## src/rtl/traffic_phase_scheduler.sv

```systemverilog
// Demand-actuated NS/EW phase sequencer with pedestrian walk service.
// Green phases stretch under own-direction demand between MIN_GREEN and
// MAX_GREEN ticks and yield only when the cross street or a pedestrian waits.
module traffic_phase_scheduler #(
    parameter int unsigned TICK_DIV  = 10,
    parameter int unsigned MIN_GREEN = 4,
    parameter int unsigned MAX_GREEN = 10,
    parameter int unsigned YELLOW_T  = 3,
    parameter int unsigned ALLRED_T  = 1,
    parameter int unsigned WALK_T    = 5
) (
    input  logic       clk,
    input  logic       reset,
    input  logic       ns_car,
    input  logic       ew_car,
    input  logic       ped_btn,
    output logic [2:0] NS,
    output logic [2:0] EW,
    output logic       walk,
    output logic [2:0] phase
);

    localparam logic [2:0] StNsG  = 3'd0;
    localparam logic [2:0] StNsY  = 3'd1;
    localparam logic [2:0] StRedA = 3'd2;
    localparam logic [2:0] StEwG  = 3'd3;
    localparam logic [2:0] StEwY  = 3'd4;
    localparam logic [2:0] StRedB = 3'd5;
    localparam logic [2:0] StWalk = 3'd6;

    logic [2:0]  state_q, state_d;
    logic [15:0] presc_q, presc_d;
    logic [15:0] timer_q, timer_d;
    logic        ns_req_q, ns_req_d;
    logic        ew_req_q, ew_req_d;
    logic        ped_req_q, ped_req_d;
    logic        next_dir_q, next_dir_d;  // 1: serve EW after walk, 0: serve NS

    logic        tick;
    logic [31:0] timer_nx;
    logic        is_green;

    assign tick     = (32'(presc_q) == TICK_DIV - 32'd1);
    // Elapsed ticks including the one completing this cycle.
    assign timer_nx = 32'(timer_q) + 32'd1;
    assign is_green = (state_q == StNsG) || (state_q == StEwG);

    // Phase sequencing; exits are evaluated on tick cycles with the latched requests.
    always_comb begin
        state_d    = state_q;
        next_dir_d = next_dir_q;
        case (state_q)
            StNsG: begin
                if (tick && timer_nx >= MIN_GREEN && (ew_req_q || ped_req_q) &&
                    (!ns_car || timer_nx >= MAX_GREEN)) begin
                    state_d = StNsY;
                end
            end
            StNsY: if (tick && timer_nx >= YELLOW_T) state_d = StRedA;
            StRedA: begin
                if (tick && timer_nx >= ALLRED_T) begin
                    state_d    = ped_req_q ? StWalk : StEwG;
                    next_dir_d = 1'b1;
                end
            end
            StEwG: begin
                if (tick && timer_nx >= MIN_GREEN && (ns_req_q || ped_req_q) &&
                    (!ew_car || timer_nx >= MAX_GREEN)) begin
                    state_d = StEwY;
                end
            end
            StEwY: if (tick && timer_nx >= YELLOW_T) state_d = StRedB;
            StRedB: begin
                if (tick && timer_nx >= ALLRED_T) begin
                    state_d    = ped_req_q ? StWalk : StNsG;
                    next_dir_d = 1'b0;
                end
            end
            StWalk: begin
                if (tick && timer_nx >= WALK_T) state_d = next_dir_q ? StEwG : StNsG;
            end
            default: state_d = StNsG;
        endcase
    end

    // Prescaler and phase timer restart on every state change.
    always_comb begin
        presc_d = presc_q;
        timer_d = timer_q;
        if (state_d != state_q) begin
            presc_d = '0;
            timer_d = '0;
        end else begin
            presc_d = tick ? 16'd0 : presc_q + 16'd1;
            if (tick && !(is_green && 32'(timer_q) >= MAX_GREEN)) begin
                timer_d = timer_q + 16'd1;
            end
        end
    end

    // Request latches: set outside the serving state, cleared on entry (clear wins).
    always_comb begin
        ns_req_d  = ns_req_q;
        ew_req_d  = ew_req_q;
        ped_req_d = ped_req_q;
        if (ns_car && state_q != StNsG) ns_req_d = 1'b1;
        if (ew_car && state_q != StEwG) ew_req_d = 1'b1;
        if (ped_btn && state_q != StWalk) ped_req_d = 1'b1;
        if (state_d == StNsG && state_q != StNsG) ns_req_d = 1'b0;
        if (state_d == StEwG && state_q != StEwG) ew_req_d = 1'b0;
        if (state_d == StWalk && state_q != StWalk) ped_req_d = 1'b0;
    end

    // State registers with asynchronous active-low reset.
    always_ff @(posedge clk or negedge reset) begin
        if (!reset) begin
            state_q    <= StNsG;
            presc_q    <= '0;
            timer_q    <= '0;
            ns_req_q   <= 1'b0;
            ew_req_q   <= 1'b0;
            ped_req_q  <= 1'b0;
            next_dir_q <= 1'b0;
        end else begin
            state_q    <= state_d;
            presc_q    <= presc_d;
            timer_q    <= timer_d;
            ns_req_q   <= ns_req_d;
            ew_req_q   <= ew_req_d;
            ped_req_q  <= ped_req_d;
            next_dir_q <= next_dir_d;
        end
    end

    // Moore lamp decode from the state register.
    always_comb begin
        NS    = 3'b100;
        EW    = 3'b100;
        walk  = 1'b0;
        phase = state_q;
        case (state_q)
            StNsG:   NS = 3'b001;
            StNsY:   NS = 3'b010;
            StEwG:   EW = 3'b001;
            StEwY:   EW = 3'b010;
            StWalk:  walk = 1'b1;
            default: ;
        endcase
    end

endmodule

```

## config.mk

```make
export PLATFORM = ihp-sg13g2
export DESIGN_NAME = traffic_phase_scheduler
export DESIGN_NICKNAME = d
export VERILOG_FILES = /design/src/rtl/traffic_phase_scheduler.sv
export SDC_FILE = /design/constraint.sdc
export NUM_CORES = 1
export LEC_CHECK = 0
export ABC_AREA = 0
export BUFFER_PORTS_ARGS = -buffer_cell sg13g2_buf_4
export CORE_ASPECT_RATIO = 0.75
export CORE_MARGIN = 20
export CORE_UTILIZATION = 61
export DETAILED_ROUTE_END_ITERATION = 16
export GPL_TIMING_DRIVEN = 0
export PLACE_DENSITY = 0.79
export SLEW_MARGIN = 20
export SYNTH_ARGS = -nofsm -noshare
export SYNTH_HDL_FRONTEND = slang
export SYNTH_SLANG_ARGS = --single-unit
```

## constraint.sdc

```tcl
create_clock -name clk -period 2.6 [get_ports clk]
set_input_delay 0.13 -clock clk [delete_from_list [all_inputs] [get_ports clk]]
set_output_delay 0.13 -clock clk [all_outputs]
set_load 0.02 [all_outputs]
```

## ihp-sg13g2_excerpts/config.mk

```make
# Excerpt of ihp-sg13g2/config.mk
# A value set with ?= is a default, which the design's own settings replace.
export DONT_USE_CELLS += \
sg13g2_lgcp_1 \
sg13g2_sighold \
sg13g2_slgcp_1 \
sg13g2_dfrbp_2
export IO_PLACER_V ?= Metal2
export IO_PLACER_H ?= Metal3
export CORE_MARGIN ?= 17.5
export PLACE_DENSITY ?= 0.65
export MIN_ROUTING_LAYER    ?= Metal2
export MAX_ROUTING_LAYER    ?= Metal5
```

## ihp-sg13g2_excerpts/tech.lef

```lef
# Excerpt of ihp-sg13g2/lef/sg13g2_tech.lef
LAYER Metal2
  TYPE ROUTING ;
  DIRECTION VERTICAL ;
  PITCH 0.48 ;
  WIDTH 0.20 ;
END Metal2
LAYER Metal3
  TYPE ROUTING ;
  DIRECTION HORIZONTAL ;
  PITCH 0.42 ;
  WIDTH 0.20 ;
END Metal3
LAYER Metal4
  TYPE ROUTING ;
  DIRECTION VERTICAL ;
  PITCH 0.48 ;
  WIDTH 0.20 ;
END Metal4
LAYER Metal5
  TYPE ROUTING ;
  DIRECTION HORIZONTAL ;
  PITCH 0.42 ;
  WIDTH 0.20 ;
END Metal5
# Excerpt of ihp-sg13g2/lef/sg13g2_stdcell.lef
SITE CoreSite
  CLASS CORE ;
  SIZE 0.48 BY 3.78 ;
END CoreSite
```

## ihp-sg13g2_excerpts/setRC.tcl

```tcl
# Excerpt of ihp-sg13g2/setRC.tcl
# kohm/um and pF/um, for estimates until the routed wires are extracted.
set_layer_rc -layer Metal2 -resistance 2.53519E-03 -capacitance 1.69121E-04
set_layer_rc -layer Metal3 -resistance 1.54329E-03 -capacitance 1.82832E-04
set_layer_rc -layer Metal4 -resistance 6.31424E-04 -capacitance 1.66454E-04
set_layer_rc -layer Metal5 -resistance 6.84051E-04 -capacitance 8.57431E-05
set_wire_rc -signal -resistance 2.07259E-03 -capacitance 1.73072E-04
set_wire_rc -clock -resistance 2.48603E-03 -capacitance 1.44812E-04
```

## ihp-sg13g2_excerpts/cells.lib

```liberty
/* Excerpt of the cell library that the flow read, with its values unchanged. It holds, for a
   selection of cell families, the type with the most instances after synthesis of run 1. It also
   covers part of the worst setup path after synthesis of run 1. Delay tables are given for some
   arcs of that path. Where several tables fit an arc's edges, the slowest sets its delay; tables
   that set no delay on this path are left out. Other cells, attributes and tables are omitted. */
/* ihp-sg13g2/lib/sg13g2_stdcell_typ_1p20V_25C.lib */
library (sg13g2_stdcell_typ_1p20V_25C) {
  delay_model : table_lookup;
  capacitive_load_unit (1,pf);
  leakage_power_unit : "1pW";
  time_unit : "1ns";
  voltage_unit : "1V";
  input_threshold_pct_fall : 50;
  input_threshold_pct_rise : 50;
  nom_temperature : 25;
  nom_voltage : 1.2;
  output_threshold_pct_fall : 50;
  output_threshold_pct_rise : 50;
  slew_lower_threshold_pct_fall : 20;
  slew_lower_threshold_pct_rise : 20;
  slew_upper_threshold_pct_fall : 80;
  slew_upper_threshold_pct_rise : 80;
  operating_conditions (sg13g2_stdcell_typ_1p20V_25C) {
    process : 1;
    temperature : 25;
    voltage : 1.2;
  }
  lu_table_template (TIMING_DELAY_7x7ds1) {
    variable_1 : input_net_transition;
    variable_2 : total_output_net_capacitance;
  }
  cell (sg13g2_a22oi_1) {
    area : 10.8486;
    pin (Y) {
      direction : "output";
      function : "!((A1*A2)+(B1*B2))";
      timing () {
        related_pin : "B2";
        timing_sense : negative_unate;
        timing_type : combinational;
        when : "(A1 * !A2)";
        cell_rise (TIMING_DELAY_7x7ds1) {
          index_1 ("0.0186, 0.0966, 0.174, 0.3294, 0.6408, 1.263, 2.5074");
          index_2 ("0.001, 0.0234, 0.039, 0.0648, 0.108, 0.18, 0.3");
          values ( \
            "0.0488768, 0.181292, 0.271338, 0.41983, 0.66821, 1.08206, 1.77091", \
            "0.0767183, 0.216653, 0.307048, 0.455959, 0.704842, 1.11851, 1.80894", \
            "0.0944001, 0.250369, 0.341671, 0.49049, 0.739276, 1.15394, 1.84245", \
            "0.118289, 0.310258, 0.410019, 0.563008, 0.81227, 1.22599, 1.91567", \
            "0.150558, 0.4019, 0.523683, 0.69707, 0.958837, 1.37604, 2.06512", \
            "0.191179, 0.527392, 0.684325, 0.902302, 1.20882, 1.66016, 2.35871", \
            "0.240286, 0.68933, 0.902984, 1.18863, 1.58235, 2.12844, 2.91052" \
          );
        }
      }
    }
    pin (A1) {
      direction : "input";
      capacitance : 0.00310361;
    }
    pin (A2) {
      direction : "input";
      capacitance : 0.00309569;
    }
    pin (B1) {
      direction : "input";
      capacitance : 0.00303787;
    }
    pin (B2) {
      direction : "input";
      capacitance : 0.00301539;
    }
  }
  cell (sg13g2_and4_1) {
    area : 14.5152;
    pin (X) {
      direction : "output";
      function : "(A*B*C*D)";
      timing () {
        related_pin : "B";
        timing_sense : positive_unate;
        timing_type : combinational;
        cell_fall (TIMING_DELAY_7x7ds1) {
          index_1 ("0.0186, 0.0966, 0.174, 0.3294, 0.6408, 1.263, 2.5074");
          index_2 ("0.001, 0.0234, 0.039, 0.0648, 0.108, 0.18, 0.3");
          values ( \
            "0.069027, 0.126704, 0.161655, 0.21889, 0.314599, 0.473541, 0.738497", \
            "0.106531, 0.165229, 0.200373, 0.257705, 0.353365, 0.512293, 0.777106", \
            "0.131452, 0.191854, 0.227064, 0.284519, 0.380124, 0.539298, 0.804158", \
            "0.167432, 0.231837, 0.267211, 0.324783, 0.420678, 0.579639, 0.844704", \
            "0.215501, 0.287487, 0.323903, 0.380821, 0.476645, 0.635543, 0.900492", \
            "0.274934, 0.359727, 0.397831, 0.455039, 0.551265, 0.709485, 0.974221", \
            "0.340357, 0.445713, 0.487522, 0.548319, 0.644209, 0.803527, 1.06868" \
          );
        }
      }
    }
    pin (A) {
      direction : "input";
      capacitance : 0.00236977;
    }
    pin (B) {
      direction : "input";
      capacitance : 0.00249579;
    }
    pin (C) {
      direction : "input";
      capacitance : 0.00249119;
    }
    pin (D) {
      direction : "input";
      capacitance : 0.00249915;
    }
  }
  cell (sg13g2_dfrbpq_1) {
    area : 48.9888;
    cell_leakage_power : 510.516;
    pin (Q) {
      direction : "output";
      function : "IQ";
    }
    pin (CLK) {
      direction : "input";
      capacitance : 0.00276968;
    }
    pin (D) {
      direction : "input";
      capacitance : 0.00141962;
    }
    pin (RESET_B) {
      direction : "input";
      capacitance : 0.00508666;
    }
    ff (IQ,IQN) {
      clear : "RESET_B'";
      clocked_on : "CLK";
      next_state : "D";
    }
  }
  cell (sg13g2_inv_1) {
    area : 5.4432;
    cell_leakage_power : 63.0032;
    pin (Y) {
      direction : "output";
      function : "!(A)";
    }
    pin (A) {
      direction : "input";
      capacitance : 0.00286745;
    }
  }
  cell (sg13g2_nand2_1) {
    area : 7.2576;
    cell_leakage_power : 81.2456;
    pin (Y) {
      direction : "output";
      function : "!(A*B)";
    }
    pin (A) {
      direction : "input";
      capacitance : 0.00288593;
    }
    pin (B) {
      direction : "input";
      capacitance : 0.00297812;
    }
  }
  cell (sg13g2_nor2_1) {
    area : 7.2576;
    cell_leakage_power : 82.9235;
    pin (Y) {
      direction : "output";
      function : "!(A+B)";
    }
    pin (A) {
      direction : "input";
      capacitance : 0.00304068;
    }
    pin (B) {
      direction : "input";
      capacitance : 0.00291906;
    }
  }
  cell (sg13g2_nor3_2) {
    area : 16.3296;
    pin (Y) {
      direction : "output";
      function : "!(A+B+C)";
      timing () {
        related_pin : "A";
        timing_sense : negative_unate;
        timing_type : combinational;
        cell_fall (TIMING_DELAY_7x7ds1) {
          index_1 ("0.0186, 0.0966, 0.174, 0.3294, 0.6408, 1.263, 2.5074");
          index_2 ("0.001, 0.0468, 0.078, 0.1296, 0.216, 0.36, 0.6");
          values ( \
            "0.0262725, 0.0810748, 0.116136, 0.173623, 0.269644, 0.42869, 0.693746", \
            "0.0566135, 0.128272, 0.165481, 0.22373, 0.319471, 0.478643, 0.74375", \
            "0.0743555, 0.164919, 0.207855, 0.270521, 0.368586, 0.527861, 0.792652", \
            "0.0987933, 0.220839, 0.274707, 0.350323, 0.459083, 0.62431, 0.890151", \
            "0.131998, 0.302776, 0.376038, 0.474456, 0.609862, 0.800712, 1.08347", \
            "0.173993, 0.417637, 0.521407, 0.656807, 0.839378, 1.0822, 1.41932", \
            "0.224347, 0.56549, 0.717142, 0.913593, 1.16654, 1.502, 1.94158" \
          );
        }
      }
    }
    pin (A) {
      direction : "input";
      capacitance : 0.00575969;
    }
    pin (B) {
      direction : "input";
      capacitance : 0.0057518;
    }
    pin (C) {
      direction : "input";
      capacitance : 0.00557185;
    }
  }
  cell (sg13g2_xor2_1) {
    area : 14.5152;
    cell_leakage_power : 184.817;
    pin (X) {
      direction : "output";
      function : "(A^B)";
    }
    pin (A) {
      direction : "input";
      capacitance : 0.00574527;
    }
    pin (B) {
      direction : "input";
      capacitance : 0.00513561;
    }
  }
}
```

Yosys cells after proc, flatten, opt, wreduce, memory -nomap -nowiden
Index checks and enable logic that the tools add are counted.

word-level totals
  flip-flop bits (word level) = 39
  bits of input ports = 5
  output and inout port bits = 10
  word-level logic and storage cells = 90

operators by class
  $add $sub $neg = 3
  $lt $le $gt $ge = 6
  eq/ne operators = 14
  mux-type cells = 27
  reductions and logical operators = 33

operators with widths
  operator                                               number
  two-way mux 16 bit                                     4
  >= comparator 17 x 3 -> 1 bit, second input constant   2
  adder 16 x 1 -> 16 bit, second input constant          2
  two-way mux 3 bit                                      9
  case mux 3 bit (7 select lines)                        1
  adder 16 x 1 -> 17 bit, second input constant          1
  >= comparator 17 x 1 -> 1 bit, second input constant   1
  >= comparator 17 x 2 -> 1 bit, second input constant   1
  >= comparator 17 x 4 -> 1 bit, second input constant   1
  equality test 16 x 4 -> 1 bit, second input constant   1
  >= comparator 16 x 4 -> 1 bit, second input constant   1
  logical AND 1 bit                                      16
  equality test 3 bit, second input constant             4
  case mux 3 bit (2 select lines)                        2
  nonzero test 2 bit                                     5
  equality test 3 x 2 -> 1 bit, second input constant    3
  two-way mux 1 bit                                      9
  zero test 3 bit                                        2
  logical OR 1 bit                                       5
  inequality test 2 bit, second input constant           2
  equality test 3 x 1 -> 1 bit, second input constant    1
  zero test 1 bit                                        3
  inequality test 3 x 2 -> 1 bit, second input constant  1
  inequality test 3 bit                                  1
  5 further kinds                                        5

Logic depth before layout (Yosys ltp)
Gate-level depths: netlist of run 1.

  depth after elaboration = 10
  mapped depth = 11
  depth with buffers taken out = 8

Worst setup path before layout of run 1
No wires, ideal clock.

  kind = register to register
  from = reg timer_q[2]
  to = reg timer_q[2]
  library setup time = 120 ps
  data arrival time = 1739 ps
  data required time = 2480 ps
  setup slack = 741 ps
  cell stages (with the launch flop) = 11
  path buffers = 2
  period minus slack after synthesis = 1859 ps
  path through = dfrbpq_1 > buf_8 > nand3_1 > nor4_1 > mux2_2 > and4_1 > a22oi_1 > mux2_2 > a21oi_2 > buf_8 > nor3_2

on the way
  cells in the longest elaborated chain, start to end = 9
  elaborated cells between the ends (all ways) = 33
  those cells by class = 2 x add/sub; 6 x order compare; 1 x eq/ne; 10 x mux; 14 x reduce/logical

RTL lines
  item                                                      RTL line  RTL
  start: declaration                                        33        logic [15:0] timer_q, timer_d;
  start signal: assignment                                  127       timer_q <= timer_d;
  adder 16 x 1 -> 17 bit                                    45        assign timer_nx = 32'(timer_q) + 32'd1;
  >= comparator 17 x 3 -> 1 bit                             54, 67
  logical AND 1 bit                                         54, 67
  logical AND 1 bit, on equally long branches (2 in a row)  67, 54
  two-way mux 3 bit, on equally long branches               67, 54
  case mux 3 bit (7 select lines)                           52        case (state_q)
  inequality test 3 bit                                     90        if (state_d != state_q) begin
  two-way mux 16 bit or nonzero test 2 bit (tied branches)  --

Parallel ways exist; a longest one is shown, timed or not. The select of a mux whose other input is x is not followed.
A chain may end at the register's enable or synchronous reset.

Final worst setup path of run 1
  from = reg timer_q[1]
  to = reg timer_q[5]

Same word-level chain as after synthesis.

The excerpt's cells in the synthesized netlist of run 1
instances and area
  cell              number  total area (µm²)
  dfrbpq_1          39      1910.6
  nor2_1            33      239.5
  nand2_1           25      181.4
  xor2_1            20      290.3
  inv_1             14      76.2
  nor3_2            11      179.6
  and4_1            7       101.6
  a22oi_1           6       65.1
  other types (24)  150     1698.3
  total             305     4742.6

Slew, load and delay along the worst setup path after synthesis of run 1
No wires, ideal clock.

start of the path
  kind = register to register
  launch clock arrival = 0.0000 ns

arc by arc
  cell      arc       edges         slew at the input (ns)  fanout  output load (pF)  cell delay (ns)
  dfrbpq_1  CLK to Q  rise to rise  0.0000                  2       0.0118            0.1789
  buf_8     A to X    rise to rise  0.0588                  10      0.0295            0.0866
  nand3_1   C to Y    rise to fall  0.0299                  2       0.0061            0.0918
  nor4_1    A to Y    fall to rise  0.0757                  5       0.0184            0.3421
  mux2_2    S to X    rise to fall  0.3626                  7       0.0185            0.2800
  and4_1    B to X    fall to fall  0.0607                  2       0.0059            0.1020
  a22oi_1   B2 to Y   fall to rise  0.0329                  3       0.0137            0.1298
  mux2_2    S to X    rise to fall  0.1542                  3       0.0118            0.2277
  a21oi_2   A1 to Y   fall to rise  0.0504                  7       0.0265            0.1302
  buf_8     A to X    rise to rise  0.1474                  10      0.0569            0.1324
  nor3_2    A to Y    rise to fall  0.0464                  1       0.0014            0.0377

at the end point
  data arrival time = 1.7392 ns
  data required time = 2.4805 ns
  setup slack = 0.7413 ns

==> metrics.md, run 1 <==
| Metric | Value |
|---|---|
| Data required time at the worst endpoint | `2.70 ns` |
| ANT cells | `0` |
| Main synth FF type | `sg13g2_dfrbpq_1` |
| Pint | `about 0.95 mW` |
| Share of layout cells above drive strength 1 | `14.5%` |
| Number of global-route vias before repair | `2,401` |
| CP Cell Sequence | `buf_8 -> buf_1 -> nand4_1 -> or4_1 -> a221oi_1 -> buf_2 -> nand3_1 -> a221oi_1 -> a21oi_2 -> o21ai_1 -> buf_2 -> buf_8 -> buf_1 -> nor3_2` |
| Maximum number of pins on one net before global-route repair | `9` |
| Global-route wire length before repair | `between 10 and 15 mm` |
| IO buf count | `14` |
| Commonest non-fill, non-tap cells in the layout | `39 x sg13g2_dfrbpq_1, 33 x sg13g2_nor2_1, 26 x sg13g2_buf_1` |
| Via total after detailed routing | `2,399` |
| FMAX | `398 MHz` |
| Number of design rule violations left after detail routing | `0` |
| Worst setup SP type | `register` |
| Number of antenna violations at the first check in global routing | `0` |
| Maximum cell stage delay along the critical path | `around 0.27 ns` |
| Total Nets Final | `358` |
| Number of tap cells inserted | `0` |
| CTS tree | `built` |
| Total count of max-transition violations in the final report | `0` |
| Cell class contributing the biggest share of worst-path delay | `buffers and inverters` |
| Clock root buffer | `sg13g2_buf_4` |
| Kind of critical path | `reg -> reg` |
| Worst Tran Pin Value | `0.286 ns` |
| Data arrival at the endpoint of the critical path | `2.62 ns` |
| Placer's final routability congestion estimate | `0.461` |
| Critical Path End Type | `register` |
| Relative contribution of sequential cells to total power | `73.2%` |
| Remaining Overflow, GRT | `0` |
| Largest driver fanout on the critical path | `8` |
| Max-cap viol count | `0` |
| Register Area | `1910 sq um` |
| Count of different cell masters after synthesis | `32` |
| Reg clk slew, reported paths | `0.04 ns` |
| Depth of the worst register-to-register path | `14` |
| Buffers and inverters on the worst path | `6` |
| Die Area | `~17,000 sq um` |
| DRC violation total after the first TritonRoute iteration | `roughly 360` |
| Routed wire per std cell | `25.4 um` |
| Switching power total | `about 0.16 mW` |
| Final worst-path cycle share | `96.7%` |
| Peak ir drop on the vdd network | `around 3000 uV` |
| Total cell area at the placement stage | `~5100 sq um` |
| Pins over their fanout limit | `0` |
| Area of the core | `7270 sq um` |
| Min Clock Period, post-route | `2.51 ns` |
| Inserted Clock Buffers | `9` |
| Netlist area before placement | `4740 sq um` |
| Power density normalized to cell area | `around 210 nW/um^2` |
| Most common cell after layout, fill and taps aside | `sg13g2_dfrbpq_1` |
| Fin cells | `roughly 350` |
| Dpl cells | `336` |
| Detailed Route WL | `8.95 mm` |
| Synthesized netlist cell count | `about 300` |
| Outcome | `finished, final reports clean` |
| Combinational Power Share | `3.2%` |
| HPWL reported at the end of detailed placement | `around 7.0 mm` |
| Number of logic stages on the critical path including buffering | `14` |
| Critical Path Slowest Stage Cell | `sg13g2_a221oi_1` |
| Site row count | `19` |
| Total non-filler cell area in the finished layout | `around 5300 sq um` |
| Switching power as a share of total power | `~14%` |
| Net count after synthesis | `310` |
| Worst-skew pair later-pin latency | `0.23 ns` |
| Setup clock skew after layout | `between 0.005 and 0.006 ns` |
| Avg Cell Area, Syn | `15.6 sq um` |
| Number of failing hold endpoints at the final stage | `0` |
| Initial DRT Pass Iterations | `4` |
| Worst hold path depth | `3` |
| Initial standard-cell utilization of the core | `65.2%` |
| Clk network pwr share | `23.6%` |
| Share of synthesized area occupied by flip-flops and latches | `about two fifths` |
| Vertical die dimension | `116 um` |
| Footprint of the multi-input gates | `about 2600 sq um` |
| Overall global routing resource usage | `7.68%` |
| Number of storage elements in the synthesis netlist | `39` |
| Layout overhead on the synthesized area | `10.9%` |
| P_leak | `156 nW` |
| Worst Hold Class | `in -> reg` |
| Die width | `142 um` |
| Routed vias/inst | `6.82` |
| ANT nets after route | `0` |
| CTS HTree Levels | `3` |
| # IOs | `15` |
| Tightest slew margin relative to the limit | `88.6%` |
| Filler Cell Count | `335` |
| Yosys Warn Count | `1` |
| Hold bufs inserted after CTS | `0` |
| Number of buffers between clock root and the deepest sink | `2` |
| Setup-failing EPs final | `0` |
| Number of sinks handled by clock tree synthesis | `39` |
==> synthesized netlist by cell type, types with 7 or more instances <==
cell type,number,area share [%]
sg13g2_dfrbpq_1,39,40
sg13g2_nor2_1,33,5.0
sg13g2_nand2_1,25,3.8
sg13g2_nand3_1,22,4.2
sg13g2_xor2_1,20,6.1
sg13g2_inv_1,14,1.6
sg13g2_nor3_1,13,2.5
sg13g2_a21oi_1,12,2.3
sg13g2_nand4_1,12,2.8
sg13g2_nor3_2,11,3.8
sg13g2_o21ai_1,11,2.1
sg13g2_xnor2_1,11,3.4
sg13g2_and2_1,10,1.9
sg13g2_nor4_1,8,1.8
sg13g2_and4_1,7,2.1
==> power by group through the flow <==
| stage | logic, mW | registers, mW | clock network, mW |
|---|---|---|---|
| 2_1_floorplan | 0.0143 | 0.817 | 0 |
| 3_3_place_gp | 0.0313 | 0.817 | 0 |
| 3_5_place_dp | 0.0353 | 0.817 | 0 |
| 4_1_cts | 0.0355 | 0.807 | 0.267 |
| 5_1_grt | 0.0382 | 0.806 | 0.294 |
| 6_report | 0.0351 | 0.807 | 0.261 |
==> routing by layer <==
metal | track usage [%] | up-vias | wire [um]
Metal5 | 0 | - | 51
Metal2 | 18.1 | 1087 | 4160
Metal3 | 13.0 | 86 | 4210
Metal4 | 0.111 | 5 | 539
Metal1 | - | 1221 | -
==> state kept, by name, summed over array words and instances (netlist names) <==
name        count
ew_req_q        1
ped_req_q       1
ns_req_q        1
next_dir_q      1
presc_q        16
timer_q        16
phase           3
==> tightest hold or removal path, stage by stage <==
cell and delay (ns):
sg13g2_buf_4 0.06, sg13g2_a21oi_1 0.07, sg13g2_a21oi_1 0.04
==> worst paths after layout <==
kind                                              from                      to  slack (ns)
worst max-delay path            timer_q[1]$_DFFE_PN0P_  timer_q[5]$_DFFE_PN0P_        0.09
worst min-delay path                           ped_btn   ped_req_q$_DFFE_PN0P_        0.09
worst max register to register  timer_q[1]$_DFFE_PN0P_  timer_q[5]$_DFFE_PN0P_        0.09
worst min register to register    ns_req_q$_DFFE_PN0P_    ns_req_q$_DFFE_PN0P_        0.30
max in group asynchronous                        reset    presc_q[2]$_DFF_PN0_        1.91
min in group asynchronous                        reset    presc_q[6]$_DFF_PN0_        0.40
==> per-stage QoR <==
step / setup TNS [ns] / hold slack, ns / power (mW) / util [%] / worst slack (ns)
after floorplan: 0 / 0.227 / 0.832 / - / 0.741
after CTS: 0 / 0.0758 / 1.11 / 71.9 / 0.0772
after global placement: 0 / 0.274 / 0.848 / 68.0 / 0.446
after global routing: -0.0397 / 0.0840 / 1.14 / 72.3 / -0.0123
after detailed placement: -0.503 / 0.290 / 0.852 / 69.7 / -0.0668
final: 0 / 0.0933 / 1.10 / 72.3 / 0.0863
==> cell families after synthesis <==
family / synth area share, %
AND/OR/NAND/NOR: 34.2
XOR/XNOR: 9.49
buffers and inverters: 5.28
AO/OA/AOI/OAI: 8.72
multiplexers: 2.07
flip-flops: 40.3
==> cell type report <==
cell class,instances,share of cell area (%)
Inverter,14,1.45
Clock inverter,1,0.103
Clock buffer,9,2.48
Timing Repair Buffer,37,7.07
Sequential cell,39,36.3
Buffer,12,3.31
Multi-Input combinational cell,240,49.3
==> timing repair <==
action,4_1_cts,5_1_grt
endpoints found under the setup margin,8,8
resized for setup,1,0
pin swaps,1,2
setup buffers,2,4
(Power assumes the default switching activity.)
==> run 2: changes to the inputs <==
Settings changed: CORE_UTILIZATION 61 to 40, PLACE_DENSITY 0.79 to 0.55.
==> metrics.md, run 2 (synthesis results as in run 1) <==
| Metric | Value |
|---|---|
| Outcome | `finished, final reports clean` |
| Placer's final routability congestion estimate | `0.513` |
| Number of buffers between clock root and the deepest sink | `2` |
| Die width | `about 170 um` |
| Number of failing hold endpoints at the final stage | `0` |
| Flop2flop setup slack | `0.15 ns` |
| Critical Path End Type | `register` |
| Largest driver fanout on the critical path | `8` |
| Worst-skew pair later-pin latency | `about 0.23 ns` |
| Via total after detailed routing | `2,363` |
| Routed vias/inst | `6.75` |
| Peak ir drop on the vdd network | `3990 uV` |
| End of the worst register-to-register path | `timer_q[2]$_DFFE_PN0P_` |
| Worst slack, placed | `-0.0535 ns` |
| Hold bufs inserted after CTS | `0` |
| CTS HTree Levels | `3` |
| Worst hold path depth | `3` |
| Worst Tran Pin Value | `0.274 ns` |
| Depth of the worst register-to-register path | `12` |
| Number of design rule violations left after detail routing | `0` |
| Least setup slack across all paths after layout | `0.154 ns` |
| Start point of the worst min-delay path | `ped_btn` |
| Layout overhead on the synthesized area | `10.6%` |
| P_leak | `between 400 and 500 nW` |
| Site row count | `24` |
| Global-route wire length before repair | `14.6 mm` |
| Min Clock Period, post-route | `2.45 ns` |
| R2R Path Start | `timer_q[2]$_DFFE_PN0P_` |
| Number of tap cells inserted | `0` |
| Final worst-path cycle share | `a little over nine tenths` |
| Total Nets Final | `356` |
| Clock root buffer | `sg13g2_buf_4` |
| Detailed Route WL | `between 9 and 10 mm` |
| FMAX | `409 MHz` |
| Kind of critical path | `reg -> reg` |
| ANT nets after route | `0` |
| Vertical die dimension | `134 um` |
| Overall global routing resource usage | `5.73%` |
| Max-cap viol count | `0` |
| Number of global-route vias before repair | `between 2,000 and 2,500` |
| Setup clock skew after layout | `roughly 0.0055 ns` |
| IO buf count | `14` |
| ANT cells | `0` |
| Pins over their fanout limit | `0` |
| Commonest non-fill, non-tap cells in the layout | `39 x sg13g2_dfrbpq_1, 33 x sg13g2_nor2_1, 25 x sg13g2_nand2_1` |
| Number of sinks handled by clock tree synthesis | `39` |
| HPWL reported at the end of detailed placement | `7.09 mm` |
| Worst Hold Class | `in -> reg` |
| CTS tree | `built` |
| Inserted Clock Buffers | `9` |
| # IOs | `15` |
| Area of the core | `11,400 sq um` |
| Setup-failing EPs final | `0` |
| Power density normalized to cell area | `212 nW/um^2` |
| Initial DRT Pass Iterations | `4` |
| Tightest slew margin relative to the limit | `89.1%` |
| Reg clk slew, reported paths | `0.04 ns` |
| Final standard cell utilization of the core | `between 40 and 50%` |
| Maximum number of pins on one net before global-route repair | `9` |
| Hold slack | `0.0809 ns` |
| Remaining Overflow, GRT | `0` |
| Share of layout cells above drive strength 1 | `14.6%` |
| Most common cell after layout, fill and taps aside | `sg13g2_dfrbpq_1` |
| Initial standard-cell utilization of the core | `between 40% and 50%` |
| Post-route total power | `~1.1 mW` |
| Die Area | `around 22,000 sq um` |
| Worst hold endpoint | `ped_req_q$_DFFE_PN0P_` |
| Number of antenna violations at the first check in global routing | `0` |
| Data arrival at the endpoint of the critical path | `2.55 ns` |
| Worst setup SP type | `register` |
| DRC violation total after the first TritonRoute iteration | `147` |
| Data required time at the worst endpoint | `between 2 and 3 ns` |
| Routed wire per std cell | `26.7 um` |
| Total count of max-transition violations in the final report | `0` |
run 2: cell types whose count changed in the layout (fill, tap and decap cells not counted), sizes merged:
cell	previous run	this run
buf	58	56
run 2: final cells by class:
class                           instances  area, sq um
Clock buffer                            9          131
Buffer                                 12          174
Timing Repair Buffer                   35          357
Multi-Input combinational cell        240         2590
Sequential cell                        39         1910
Clock inverter                          1         5.44
Inverter                               14         76.2
Fill cell                             714         6120
run 2: worst max-delay path by stage:
stage	start	slack, ns	cells past startpoint	endpoint
global placement	timer_q[2]$_DFFE_PN0P_	0.34	10	timer_q[1]$_DFFE_PN0P_
CTS	timer_q[2]$_DFFE_PN0P_	0.12	12	timer_q[1]$_DFFE_PN0P_
detailed placement	timer_q[1]$_DFFE_PN0P_	-0.05	12	timer_q[2]$_DFFE_PN0P_
finish	timer_q[2]$_DFFE_PN0P_	0.15	12	timer_q[2]$_DFFE_PN0P_
global route	timer_q[2]$_DFFE_PN0P_	-0.009	12	timer_q[1]$_DFFE_PN0P_
floorplan	timer_q[2]$_DFFE_PN0P_	0.74	10	timer_q[2]$_DFFE_PN0P_
run 2: what timing repair did:
| action | CTS | global route |
|---|---|---|
| hold endpoints to repair | 0 | 0 |
| cloned | 0 | 0 |
| setup endpoints to repair | 8 | 8 |
| gates resized for setup | 1 | 0 |
| pin swaps | 1 | 2 |
| setup buffers | 3 | 2 |
run 2: through the flow:
stage / instance area [sq um] / instances / setup TNS (ns)
after detailed placement: 5060 / 335 / -0.395
after floorplan: 4740 / 305 / 0
final: 5250 / 350 / 0
after global placement: 4950 / 319 / 0
after global routing: 5250 / 350 / -0.0222
after CTS: 5230 / 348 / 0
run 2: critical path, cell delays in order, from the launching register on:
cell and delay [ns]:
sg13g2_dfrbpq_1 0.21, sg13g2_buf_8 0.09, sg13g2_buf_1 0.14, sg13g2_nand3_1 0.17, sg13g2_nor4_2 0.25, sg13g2_mux2_2 0.29, sg13g2_and4_1 0.12, sg13g2_a22oi_1 0.18
sg13g2_mux2_2 0.26, sg13g2_a21oi_2 0.18, sg13g2_buf_8 0.13, sg13g2_buf_1 0.22, sg13g2_nor3_2 0.09
run 2: report_power, final:
| part | switching (mW) | internal (mW) | total (mW) |
|---|---|---|---|
| clock | 0.141 | 0.128 | 0.269 |
| sequential | 0.00190 | 0.805 | 0.807 |
| combinational | 0.0217 | 0.0134 | 0.0352 |
| total | 0.164 | 0.946 | 1.11 |
run 2: routing by layer:
metal	vias to the layer above	GRT usage, %	share of wire, %	wire length, um
Metal1	1209	-	-	-
Metal2	1106	13.1	48	4470
Metal3	46	10.2	50	4640
Metal4	2	0	2.3	219
Metal5	-	0	0.13	12
==> run 3: changes to the inputs <==
Settings changed: CORE_MARGIN 20 to not set, CORE_UTILIZATION 40 to 61, PLACE_DENSITY 0.55 to 0.79.
==> metrics.md, run 3 (synthesis results as in run 1) <==
| Metric | Value |
|---|---|
| Inserted Clock Buffers | `9` |
| Pins over their fanout limit | `0` |
| ANT nets after route | `0` |
| Placer's final routability congestion estimate | `0.490` |
| Reg clk slew, reported paths | `0.05 ns` |
| P_leak | `approximately 160 nW` |
| Final worst-path cycle share | `92.6%` |
| Site row count | `19` |
| Depth of the worst register-to-register path | `13` |
| Total cell area at the placement stage | `5060 sq um` |
| Worst Tran Pin Value | `0.281 ns` |
| Peak ir drop on the vdd network | `1780 uV` |
| # IOs | `15` |
| Overall global routing resource usage | `8.28%` |
| Data arrival at the endpoint of the critical path | `2.52 ns` |
| Number of design rule violations left after detail routing | `0` |
| Detailed Route WL | `between 8 and 9 mm` |
| Power density normalized to cell area | `approximately 210 nW/um^2` |
| Critical Path End Type | `register` |
| Routed wire per std cell | `24.9 um` |
| Setup-failing EPs final | `0` |
| Maximum number of pins on one net before global-route repair | `9` |
| Setup clock skew after layout | `0.00874 ns` |
| Min Clock Period, post-route | `2.41 ns` |
| Routed vias/inst | `~6.8` |
| End of the worst register-to-register path | `timer_q[5]$_DFFE_PN0P_` |
| Metal4 routed WL | `~250 um` |
| Clock root buffer | `sg13g2_buf_4` |
| Number of tap cells inserted | `0` |
| Kind of critical path | `reg -> reg` |
| Number of failing hold endpoints at the final stage | `0` |
| Number of sinks handled by clock tree synthesis | `39` |
| Total non-filler cell area in the finished layout | `5250 sq um` |
| FMAX | `415 MHz` |
| ANT cells | `0` |
| Most common cell after layout, fill and taps aside | `sg13g2_dfrbpq_1` |
| Data required time at the worst endpoint | `about 2.7 ns` |
| Die Area | `15,200 sq um` |
| Launching instance or port of the critical path | `timer_q[5]$_DFFE_PN0P_` |
| Number of global-route vias before repair | `2,470` |
| Global-route wire length before repair | `about 14 mm` |
| Worst-skew pair later-pin latency | `0.24 ns` |
| Largest driver fanout on the critical path | `8` |
| Total count of max-transition violations in the final report | `0` |
| Vertical die dimension | `roughly 110 um` |
| Initial standard-cell utilization of the core | `65.2%` |
| Sum of routed wire segments on Metal2 | `4.01 mm` |
| CTS tree | `built` |
| Share of layout cells above drive strength 1 | `between 10% and 20%` |
| Number of antenna violations at the first check in global routing | `0` |
| Max-cap viol count | `0` |
| Worst Hold Class | `in -> async` |
| Flop2flop setup slack | `between 0.15 and 0.2 ns` |
| Worst setup SP type | `register` |
| Wire length on Metal3 | `approximately 4.5 mm` |
| Remaining Overflow, GRT | `0` |
| DRC violation total after the first TritonRoute iteration | `119` |
| Layout overhead on the synthesized area | `10.7%` |
| Fin cells | `350` |
| Hold bufs inserted after CTS | `0` |
| Number of buffers between clock root and the deepest sink | `2` |
| Total Nets Final | `356` |
| HPWL reported at the end of detailed placement | `around 6.6 mm` |
| Worst Setup EP | `timer_q[5]$_DFFE_PN0P_` |
| Tightest slew margin relative to the limit | `approximately 89%` |
| Dpl cells | `335` |
| Via total after detailed routing | `2,369` |
| Commonest non-fill, non-tap cells in the layout | `39 x sg13g2_dfrbpq_1, 33 x sg13g2_nor2_1, 25 x sg13g2_nand2_1` |
| RSZ-0062 raised after global routing | `false` |
| CTS HTree Levels | `3` |
| R2R Path Start | `timer_q[5]$_DFFE_PN0P_` |
| IO buf count | `14` |
| Area of the core | `7270 sq um` |
| Die width | `approximately 140 um` |
| Initial DRT Pass Iterations | `4` |
| Outcome | `finished, final reports clean` |
==> run 3: routing by layer <==
metal,up-vias,global-route usage [%],share of wire [%]
Metal1,1210,-,-
Metal2,1107,18.5,46
Metal3,52,15.0,51
Metal4,0,0,2.8
Metal5,-,0,0
==> run 3: layout make-up <==
cell class | count | area (sq um)
multi-input cells | 240 | 2590
fillers | 349 | 2020
flip-flops and latches | 39 | 1910
repair buffers | 35 | 363
plain buffers | 12 | 174
clock buffers | 9 | 131
inverters | 14 | 76.2
clock inverters | 1 | 5.44
==> run 3: repair_timing <==
item | CTS | global route
gates resized for setup | 1 | 2
pin swaps | 1 | 2
setup buffers | 2 | 3
endpoints found under the setup margin | 8 | 8
==> run 3: worst min path at each step <==
stage                              start                endpoint  slack [ns]  depth (start not counted)
floorplan                          reset    ew_req_q$_DFFE_PN0P_        0.23                          0
global placement    ew_req_q$_DFFE_PN0P_    ew_req_q$_DFFE_PN0P_        0.28                          2
detailed placement  ew_req_q$_DFFE_PN0P_    ew_req_q$_DFFE_PN0P_        0.28                          2
CTS                                reset  timer_q[7]$_DFFE_PN0P_        0.07                          1
global route                       reset  timer_q[7]$_DFFE_PN0P_        0.05                          1
finish                             reset  timer_q[7]$_DFFE_PN0P_        0.08                          1
==> run 3: power breakdown <==
group / total (mW) / internal (mW) / switching (mW)
Clock: 0.267 / 0.128 / 0.139
Combinational: 0.0349 / 0.0136 / 0.0213
Sequential: 0.807 / 0.805 / 0.00185
==> run 3: critical path, cell delays in order (launching register included) <==
cell             delay (ns)
sg13g2_dfrbpq_1        0.18
sg13g2_buf_2           0.09
sg13g2_buf_1           0.18
sg13g2_nand4_1         0.22
sg13g2_or4_1           0.20
sg13g2_a221oi_1        0.17
sg13g2_buf_2           0.15
sg13g2_nand3_1         0.11
sg13g2_a22oi_1         0.19
sg13g2_mux2_2          0.24
sg13g2_a21oi_2         0.18
sg13g2_buf_8           0.14
sg13g2_buf_2           0.16
sg13g2_nor3_2          0.08
==> run 3: metrics by stage <==
| stage | TNS, ns | setup WS (ns) | power [mW] | utilization, % | hold slack (ns) |
|---|---|---|---|---|---|
| after detailed placement | -0.556 | -0.0772 | 0.852 | 69.6 | 0.284 |
| after CTS | 0 | 0.0918 | 1.11 | 71.8 | 0.0666 |
| final | 0 | 0.192 | 1.11 | 72.2 | 0.0753 |
| after floorplan | 0 | 0.741 | 0.832 | - | 0.227 |
| after global placement | 0 | 0.386 | 0.848 | 68.0 | 0.278 |
| after global routing | 0 | 0.0646 | 1.14 | 72.2 | 0.0490 |
